`src/rtl/bp_pkg.sv`:
```
// Shared constants and PC slicing helpers for the branch target buffer.
// Latency: n/a (pure functions). Backpressure: n/a.
// Everything here is combinational and is elaborated into the modules that import it.
package bp_pkg;

    typedef logic [31:0] pc_t;

    // Counter value one below the taken threshold: weakly not taken.
    function automatic int unsigned ctr_weak_nt(input int unsigned bits);
        return (32'd1 << (bits - 32'd1)) - 32'd1;
    endfunction

    // Lowest counter value that predicts taken.
    function automatic int unsigned ctr_weak_t(input int unsigned bits);
        return 32'd1 << (bits - 32'd1);
    endfunction

    // Saturation ceiling of the direction counter.
    function automatic int unsigned ctr_max(input int unsigned bits);
        return (32'd1 << bits) - 32'd1;
    endfunction

    // Word-aligned table index: PC[idx_bits+1:2].
    function automatic pc_t pc_index(input pc_t pc, input int unsigned idx_bits);
        return (pc >> 2) & ((32'd1 << idx_bits) - 32'd1);
    endfunction

    // Tag taken from the bits directly above the index.
    function automatic pc_t pc_tag(input pc_t pc, input int unsigned idx_bits,
                                   input int unsigned tag_bits);
        return (pc >> (idx_bits + 32'd2)) & ((32'd1 << tag_bits) - 32'd1);
    endfunction

endpackage

```
`src/rtl/branch_sat_counter.sv`:
```
// Saturating up/down next-value logic for one direction counter.
// Latency: combinational. Backpressure: none.
// force_max overrides the direction and pins the counter at its ceiling.
module branch_sat_counter #(
    parameter int CTR_BITS = 2
) (
    input  logic [CTR_BITS-1:0] ctr_cur,
    input  logic                inc,
    input  logic                force_max,
    output logic [CTR_BITS-1:0] ctr_nxt
);

    localparam logic [CTR_BITS-1:0] CTR_TOP = '1;
    localparam logic [CTR_BITS-1:0] CTR_ONE = CTR_BITS'(1);

    // Step toward the requested direction, holding at either end.
    always_comb begin
        ctr_nxt = ctr_cur;
        if (force_max) begin
            ctr_nxt = CTR_TOP;
        end else if (inc) begin
            if (ctr_cur != CTR_TOP) ctr_nxt = ctr_cur + CTR_ONE;
        end else begin
            if (ctr_cur != '0) ctr_nxt = ctr_cur - CTR_ONE;
        end
    end

endmodule

```
`src/rtl/branch_predictor.sv`:
```
// Direct-mapped BTB with saturating direction counters; decode-side training and mispredict report.
// Latency: lookup and mispredict are combinational; table updates land on the next clock edge.
// Backpressure: none; one lookup and one update are accepted every cycle.
module branch_predictor
    import bp_pkg::*;
#(
    parameter int ENTRIES  = 64,
    parameter int TAG_BITS = 8,
    parameter int CTR_BITS = 2
) (
    input  logic        Clk,
    input  logic        Reset,
    input  logic        Flush,
    input  logic [31:0] PCFetch,
    output logic        PredictTaken,
    output logic [31:0] PredictTarget,
    input  logic        UpdateValid,
    input  logic        UpdateUncond,
    input  logic [31:0] UpdatePC,
    input  logic        UpdateTaken,
    input  logic [31:0] UpdateTarget,
    input  logic        PredTakenIn,
    input  logic [31:0] PredTargetIn,
    output logic        Mispredict,
    output logic [31:0] RecoverPC,
    output logic [31:0] LookupCount,
    output logic [31:0] MispredictCount
);

    localparam int IDX = $clog2(ENTRIES);
    localparam logic [CTR_BITS-1:0] WEAK_NT = CTR_BITS'(ctr_weak_nt(CTR_BITS));
    localparam logic [CTR_BITS-1:0] WEAK_T  = CTR_BITS'(ctr_weak_t(CTR_BITS));
    localparam logic [CTR_BITS-1:0] CTR_MAX = CTR_BITS'(ctr_max(CTR_BITS));
    localparam logic [31:0]         STAT_MAX = 32'hFFFF_FFFF;

    // Table state: valid kept as a flat vector so Flush/Reset clear it in one edge.
    logic [ENTRIES-1:0]  valid_q, valid_d;
    logic [TAG_BITS-1:0] tag_q    [ENTRIES];
    logic [TAG_BITS-1:0] tag_d    [ENTRIES];
    logic [31:0]         target_q [ENTRIES];
    logic [31:0]         target_d [ENTRIES];
    logic [CTR_BITS-1:0] ctr_q    [ENTRIES];
    logic [CTR_BITS-1:0] ctr_d    [ENTRIES];

    logic [31:0] lookup_cnt_q, lookup_cnt_d;
    logic [31:0] mispred_cnt_q, mispred_cnt_d;

    logic [IDX-1:0]      f_idx, u_idx;
    logic [TAG_BITS-1:0] f_tag, u_tag;
    logic                f_hit, u_hit;
    logic [CTR_BITS-1:0] u_ctr_nxt;

    assign f_idx = IDX'(pc_index(PCFetch, IDX));
    assign f_tag = TAG_BITS'(pc_tag(PCFetch, IDX, TAG_BITS));
    assign u_idx = IDX'(pc_index(UpdatePC, IDX));
    assign u_tag = TAG_BITS'(pc_tag(UpdatePC, IDX, TAG_BITS));

    // Fetch lookup against the current table; suppressed while Reset is held.
    always_comb begin
        f_hit         = !Reset && valid_q[f_idx] && (tag_q[f_idx] == f_tag);
        PredictTaken  = f_hit && ctr_q[f_idx][CTR_BITS-1];
        PredictTarget = f_hit ? target_q[f_idx] : PCFetch + 32'd4;
    end

    // Resolved outcome versus the prediction carried down from fetch.
    always_comb begin
        u_hit      = valid_q[u_idx] && (tag_q[u_idx] == u_tag);
        Mispredict = UpdateValid &&
                     ((PredTakenIn != UpdateTaken) ||
                      (UpdateTaken && (PredTargetIn != UpdateTarget)));
        RecoverPC  = UpdateTaken ? UpdateTarget : UpdatePC + 32'd4;
    end

    branch_sat_counter #(
        .CTR_BITS (CTR_BITS)
    ) u_upd_ctr (
        .ctr_cur   (ctr_q[u_idx]),
        .inc       (UpdateTaken),
        .force_max (UpdateUncond),
        .ctr_nxt   (u_ctr_nxt)
    );

    // Training: Flush discards the whole update; a taken miss replaces the slot.
    always_comb begin
        valid_d  = valid_q;
        tag_d    = tag_q;
        target_d = target_q;
        ctr_d    = ctr_q;
        if (Flush) begin
            valid_d = '0;
        end else if (UpdateValid) begin
            if (u_hit) begin
                ctr_d[u_idx] = u_ctr_nxt;
                if (UpdateTaken) target_d[u_idx] = UpdateTarget;
            end else if (UpdateTaken) begin
                valid_d[u_idx]  = 1'b1;
                tag_d[u_idx]    = u_tag;
                target_d[u_idx] = UpdateTarget;
                ctr_d[u_idx]    = UpdateUncond ? CTR_MAX : WEAK_T;
            end
        end
    end

    // Hit and mispredict statistics, pinned at all-ones rather than wrapping.
    always_comb begin
        lookup_cnt_d  = lookup_cnt_q;
        mispred_cnt_d = mispred_cnt_q;
        if (f_hit && (lookup_cnt_q != STAT_MAX))      lookup_cnt_d  = lookup_cnt_q + 32'd1;
        if (Mispredict && (mispred_cnt_q != STAT_MAX)) mispred_cnt_d = mispred_cnt_q + 32'd1;
    end

    // Valid bits, counters and stats: Reset overrides every other write.
    always_ff @(posedge Clk) begin
        if (Reset) begin
            valid_q       <= '0;
            lookup_cnt_q  <= '0;
            mispred_cnt_q <= '0;
            for (int i = 0; i < ENTRIES; i++) ctr_q[i] <= WEAK_NT;
        end else begin
            valid_q       <= valid_d;
            lookup_cnt_q  <= lookup_cnt_d;
            mispred_cnt_q <= mispred_cnt_d;
            ctr_q         <= ctr_d;
        end
    end

    // Tag and target payload; only meaningful behind a valid bit, so never reset.
    always_ff @(posedge Clk) begin
        tag_q    <= tag_d;
        target_q <= target_d;
    end

    assign LookupCount     = lookup_cnt_q;
    assign MispredictCount = mispred_cnt_q;

endmodule

```
`config.mk`:
```
export PLATFORM = asap7
export DESIGN_NAME = branch_predictor
export DESIGN_NICKNAME = d
export VERILOG_FILES = /design/src/rtl/bp_pkg.sv /design/src/rtl/branch_sat_counter.sv /design/src/rtl/branch_predictor.sv
export SDC_FILE = /design/constraint.sdc
export NUM_CORES = 2
export LEC_CHECK = 0
export ABC_AREA = 0
export BUFFER_PORTS_ARGS = -buffer_cell BUFx2_ASAP7_75t_R
export CAP_MARGIN = 20
export CELL_PAD_IN_SITES_DETAIL_PLACEMENT = 0
export CELL_PAD_IN_SITES_GLOBAL_PLACEMENT = 2
export CORE_MARGIN = 2
export CORE_UTILIZATION = 42
export CORNER = BC
export CTS_CLUSTER_DIAMETER = 10
export DETAILED_ROUTE_END_ITERATION = 10
export PLACE_DENSITY = 0.83
export SLEW_MARGIN = 5
export SYNTH_ARGS = -nofsm -noshare
export SYNTH_HDL_FRONTEND = slang
export SYNTH_SLANG_ARGS = --single-unit
```
`constraint.sdc`:
```
# times in ps, capacitances in fF
create_clock -name Clk -period 448 [get_ports Clk]
set_clock_uncertainty 10 [all_clocks]
set_input_delay 22.4 -clock Clk [delete_from_list [all_inputs] [get_ports Clk]]
set_output_delay 22.4 -clock Clk [all_outputs]
set_load 0.5 [all_outputs]
```
==> Word level (Yosys, flattened, before mapping) <==
Cells that the tools add are included.
Widths: inputs -> output; s select.
{ "classes": {"addsub": 6, "order_cmp": 6, "eq_ne": 7, "n_mux": 40, "bitwise": 5, "n_reduce_logical": 19} }
{ "ops": {"columns": ["operator", "n"], "rows": [
  ["$bwmux 2048", 1],
  ["$bwmux 512", 1],
  ["$bwmux 128", 2],
  ["$mux 128", 2],
  ["$bmux 32 s6", 1],
  ["$demux 32 s6", 1],
  ["$mux 32", 5],
  ["$bmux 8 s6", 2],
  ["$add 32x1->32 const B", 2],
  ["$add 32x3->32 const B", 2],
  ["$ne 32x32->1 const B", 2],
  ["$or 64x64->64", 1],
  ["$demux 8 s6", 1],
  ["$mux 8", 5],
  ["$ne 32x32->1", 1],
  ["$bmux 2 s6", 2],
  ["$mux 2", 9],
  ["$eq 8x8->1", 2],
  ["$ge 7x7->1 const B", 2],
  ["$lt 6x7->1 const B", 2],
  ["$not 6->7", 2],
  ["$bmux 1 s6", 2],
  ["$demux 2 s6", 1],
  ["$logic_and 1x1->1", 10],
  ["other kinds (15)", 22]
]} }
{ "word_totals": {"ff_bits": 2816, "in_bits": 135} }

==> Logic depth before layout (Yosys ltp) <==
{ "depth": {"depth_word": 10, "ltp_mapped": 18, "depth_no_buf": 11} }

==> Cells and area by module <==
Synthesis repeated with hierarchy kept, for this count alone.
{ "unflattened": {"hier_cells": 17068, "area_unflattened_um2": 2084.794} }
{ "modules_own_cells": {"columns": ["mod", "instances", "cells_each", "area_per_inst_um2", "seq_area_each_um2"], "rows": [
  ["branch_predictor", 1, 17062, 2084.138, 821.146],
  ["branch_sat_counter", 1, 6, 0.656, 0.000]
]} }

==> Worst setup path before layout <==
No wires, ideal clock.
{ "synth_path": {"path_type": "input to output", "startpoint": "in PCFetch[2]", "endpoint": "out PredictTarget[31]", "arrival_time_ps": 362.7, "path_slack_ps": 52.9, "path_stages": 14, "path_buffers": 3, "path_cell_list": "BUFx3 -> BUFx4f -> BUFx3 -> AND4x1 -> AND4x1 -> AND5x1 -> AND3x1 -> AND3x1 -> AND4x1 -> AND3x1 -> AND4x1 -> XNOR2x2 -> NAND2x1 -> OA21x2"} }
{ "synth_between": {"elab_chain_len": 7, "elab_cells_between_ends": 14, "classes_between": "add/sub (1); eq/ne (1); mux (9); bitwise (1); reduce/logical (2)"} }
{ "synth_rtl": {"columns": ["element", "line", "source"], "rows": [
  ["start: declaration", "branch_predictor.sv:14", "input logic [31:0] PCFetch,"],
  ["$not 6->7 (not written as such)", "branch_predictor.sv:60, branch_predictor.sv:62", null],
  ["$bmux 8 s6", "branch_predictor.sv:60", "f_hit = !Reset && valid_q[f_idx] && (tag_q[f_idx] == f_tag);"],
  ["$mux 8 (not written as such) (2 in series)", "branch_predictor.sv:60", null],
  ["$eq 8x8->1", "branch_predictor.sv:60", null],
  ["$logic_and 1x1->1", "branch_predictor.sv:60", null],
  ["$mux 32 *", "branch_predictor.sv:62", "PredictTarget = f_hit ? target_q[f_idx] : PCFetch + 32'd4;"],
  ["end: declaration", "branch_predictor.sv:16", "output logic [31:0] PredictTarget,"]
]} }
Mark *: on every way between the ends. The rest lies on a longest branch, timed or not. The select of a mux whose other input is x is not followed.

==> Worst setup path in the final report <==
{ "layout_path": {"startpoint": "reg tag_q[328] in the netlist's numbering", "endpoint": "out PredictTarget[11]"} }
{ "layout_between": {"elab_chain_len": 6} }
{ "layout_rtl": {"columns": ["element", "line", "source"], "rows": [
  ["start: declaration", "branch_predictor.sv:38", "logic [TAG_BITS-1:0] tag_q [ENTRIES];"],
  ["start signal: assignment", "branch_predictor.sv:129", "tag_q <= tag_d;"],
  ["$bmux 8 s6", "branch_predictor.sv:60", null],
  ["$mux 8 (not written as such) (2 in series)", "branch_predictor.sv:60", null],
  ["$eq 8x8->1", "branch_predictor.sv:60", null],
  ["$logic_and 1x1->1", "branch_predictor.sv:60", null],
  ["$mux 32", "branch_predictor.sv:62", null]
]} }
No other way between the ends. The select of a mux whose other input is x is not followed.

==> results summary <==
The count of distinct cell types in the synthesized netlist is 52. The row count is 260. The number of nets in the final layout is 17,100.

Measured in cells, the most critical reg-to-reg path has a length of 14. The detail route stage leaves a number of antenna-violating nets equal to 0. The weighted congestion at the end of routability-driven global placement is 0.644. The total standard cell area after synthesis came out at 0.00209 mm². The estimated wirelength of the detail-placed design is 45,300 µm. For this run, the number of Yosys warnings is 1. The run finished, with violations left. The worst setup path is launched from a flip-flop.

The average wire length per cell after detail routing came out at 3.84 µm. By area the synthesized netlist is led by DFFHQNx1 39%, AO21x1 12%, NOR2x1 8.5%, OA211x2 6.5%, NAND2x1 5.9%. The worst setup timing slack at the placement stage is -10.6 ps.

The number of global-route vias before repair is 130,000. STA puts the critical path data required time at 416 ps. The clock sink count is 2,816. The root buffer cell chosen for the clock tree is BUFx16f. The synthesized netlist net count came out at 17,100. The final reports fail on max-slew violations, negative setup slack. The remaining global-route overflow came out at 0.

Traced cell by cell, the critical path runs through OR2x2, OA211x2, AO21x1, OR3x1, OA21x2, AO32x1, OR3x1, XOR2x2, AND5x2, BUFx12f, BUFx12f, NOR2x1, AO21x1, BUFx2. The register bit total from synthesis is 2,816. The largest area contributor in the netlist is DFFHQNx1. The power density over the cells came out at 11,000 mW/mm².

The number of buffer cells added on primary ports is 264. The critical path data arrival time came out at 458 ps. For this run, the leading register cell type out of synthesis is DFFHQNx1. By instance count, the leading cell after synthesis is AO21x1. The headroom to the max-slew limit came out at -0.559%. In the finished design, the share of the clock period the worst path needs comes to 109%. The post-route DRC violation count is 0. The number of top-level pins is 265.

The core region area came out at 0.00495 mm². The die covers 0.00555 mm². The actual transition at the worst max-transition pin is 322 ps. The worst IR drop on VDD is 10,600 µV.

The number of hold-slack violations in the final timing report is 0. For this block, the initial DRC count from the detailed router was 4,263. The final standard cell count with taps included and fillers excluded came out at 17,900. Clock-pin slew was measured on the worst setup and hold paths at 15 ps. The reported max-cap violation count came out at 0.

The initial utilization of the core area, before any placement, comes to 42.2%. Setup violations remaining at the end of the flow were counted as 33. Setup repair after global routing could not meet its margin everywhere.

The post-detailed-routing wire length came out at 68,600 µm. The H-tree generated during clock tree synthesis spans 4 levels. Counting tap cells, the placed design contains a total of 17,200 instances.

The TritonCTS clock tree is done. The proportion of synthesized flip-flops having asynchronous set or reset came out at 0%. The pin count of the biggest net entering global routing is 96.

The worst path setup slack after routing came out at -42.0 ps. The pre-antenna-repair detailed-routing pass consisted of 5 iterations. The critical path in this run is classified as flip-flop to primary output. The final max-slew violation count is 18. The path class of the tightest hold or removal check is input pin to flip-flop. The leakage component of the power came out at 1530 nW. A synthesized cell averages 0.123 µm². The post-route minimum period is 490 ps. The vertical extent of the die came out at 74.5 µm. Among all stages on the critical path, the largest delay is contributed by DFFHQNx1. The timing-limited maximum frequency is 2040 MHz. Across every metal layer, demand over resource in global routing totals 14.1%. The post-route worst hold slack came out at 25.9 ps.

Of the synthesized area, sequential elements account for 39.3%. The number of fillers in the final layout is 25,100. The post-detailed-route via-to-cell ratio is 8.89.

The area added between synthesis and finish is 7.08%. The die is 74.5 µm wide. The synthesized instance count came out at 16,900. The wire length of the first global-routing pass came out at 93,300 µm. The overall power of the completed layout is 0.0245 W. The total clock buffers created by CTS came out at 170. The clock network latency to the later pin of the worst-skew pair is 111 ps. The share of layout cells above drive strength 1 is 29.6%. The commonest cells after synthesis are 2,985 x AO21x1, 2,816 x DFFHQNx1, 2,029 x NOR2x1.

The buffer depth of the longest clock path is 4. The maximum net fanout on the critical path came out at 7. STA classifies the critical path endpoint as a primary output. The fraction of post-synthesis cell area in the top cell type by area is 39.3%.

The highest cell delay on the worst timing path is 45 ps. The number of stages on the worst hold path is 9. The count of inserted antenna diode cells is 0. The via count is 159,000.
cell families (layout without fill, tap and decap cells):
| kind of cell | after synthesis | count (layout) | share of synthesized area (%) |
|---|---|---|---|
| xor+xnor | 101 | 101 | 0.776 |
| fa+ha+maj | 2 | 2 | 0.0126 |
| buf+inv | 2719 | 2879 | 8.25 |
| flops | 2816 | 2816 | 39.3 |
| compound gates | 5768 | 5768 | 28.2 |
| simple gates | 5520 | 5520 | 23.5 |
layer usage:
layer  track usage (%)  routed length, µm
M3                28.1              32100
M6              0.0264                 43
M5                2.37               1800
M2                32.9              25500
M4                5.52               9150
M7              0.0178                 13
layout make-up:
| class | count | area (µm²) | share of cell area [%] |
|---|---|---|---|
| timing repair buffer | 1558 | 151 | 6.76 |
| clock buffer | 253 | 87.9 | 3.93 |
| tap | 782 | 22.8 | 1.02 |
| sequential | 2816 | 821 | 36.7 |
| clock inverter | 53 | 11.6 | 0.519 |
| inverter | 1015 | 44.7 | 2.00 |
| multi-input combinational | 11400 | 1100 | 49.1 |
state kept, by name, summed over array words and instances (netlist names):
register,count
target_q,2048
valid_q,64
MispredictCount,32
LookupCount,32
tag_q,512
ctr_q,128
report_power, final:
| group | switching [W] | internal, W |
|---|---|---|
| Combinational | 0.00178 | 0.00189 |
| Sequential | 0.000503 | 0.0105 |
| Clock | 0.00389 | 0.00595 |
stage by stage:
stage	util, %	area [µm²]	TNS [ps]
floorplan	-	2090	0
global placement	42.6	2110	-171
CTS	45.2	2240	-2219
global route	45.2	2240	-1767
detailed placement	42.7	2110	-161
finish	45.2	2240	-1147
placed cells by master, fill, tap and decap left out, drive strengths merged, types with 21 or more instances in the layout:
cell / instances
OAI22: 27
OAI21: 517
OR2: 82
OA21: 678
AO32: 21
OR4: 185
OA211: 1169
OR3: 448
AND2: 990
DFFHQN: 2816
AOI21: 111
NAND2: 1403
CKINVDC: 24
BUF: 1811
AOI221: 33
AO221: 72
INV: 1044
XOR2: 44
AO22: 43
AND3: 256
AO21: 2987
AND5: 42
AND4: 56
NOR2: 2030
AO222: 25
XNOR2: 57
what timing repair did:
action,CTS,global route
hold buffers,316,0
pin swaps,18,6
setup buffers,19,5
hold endpoints to repair,2419,0
setup endpoints to repair,33,38
cloned,3,0
critical path: cells and delay by family, from the launching register on:
kind	cells	cell delay, ps
AOI/OAI and AO/OA	5	102
xor gates and xnor gates	1	26
buffers and inverters	3	50
DFF	1	45
and+or+nand+nor	5	108
worst paths after layout:
| check | start | endpoint | slack (ps) |
|---|---|---|---|
| setup reg to reg | LookupCount[0]$_SDFFE_PP0P_ | LookupCount[30]$_SDFFE_PP0P_ | 12 |
| setup / recovery | tag_q[328]$_DFFE_PP_ | PredictTarget[11] | -42 |
| hold / removal | Flush | valid_q[17]$_SDFFE_PP0P_ | 26 |
| hold reg to reg | valid_q[40]$_SDFFE_PP0P_ | valid_q[40]$_SDFFE_PP0P_ | 26 |
(Power assumes the default switching activity.)
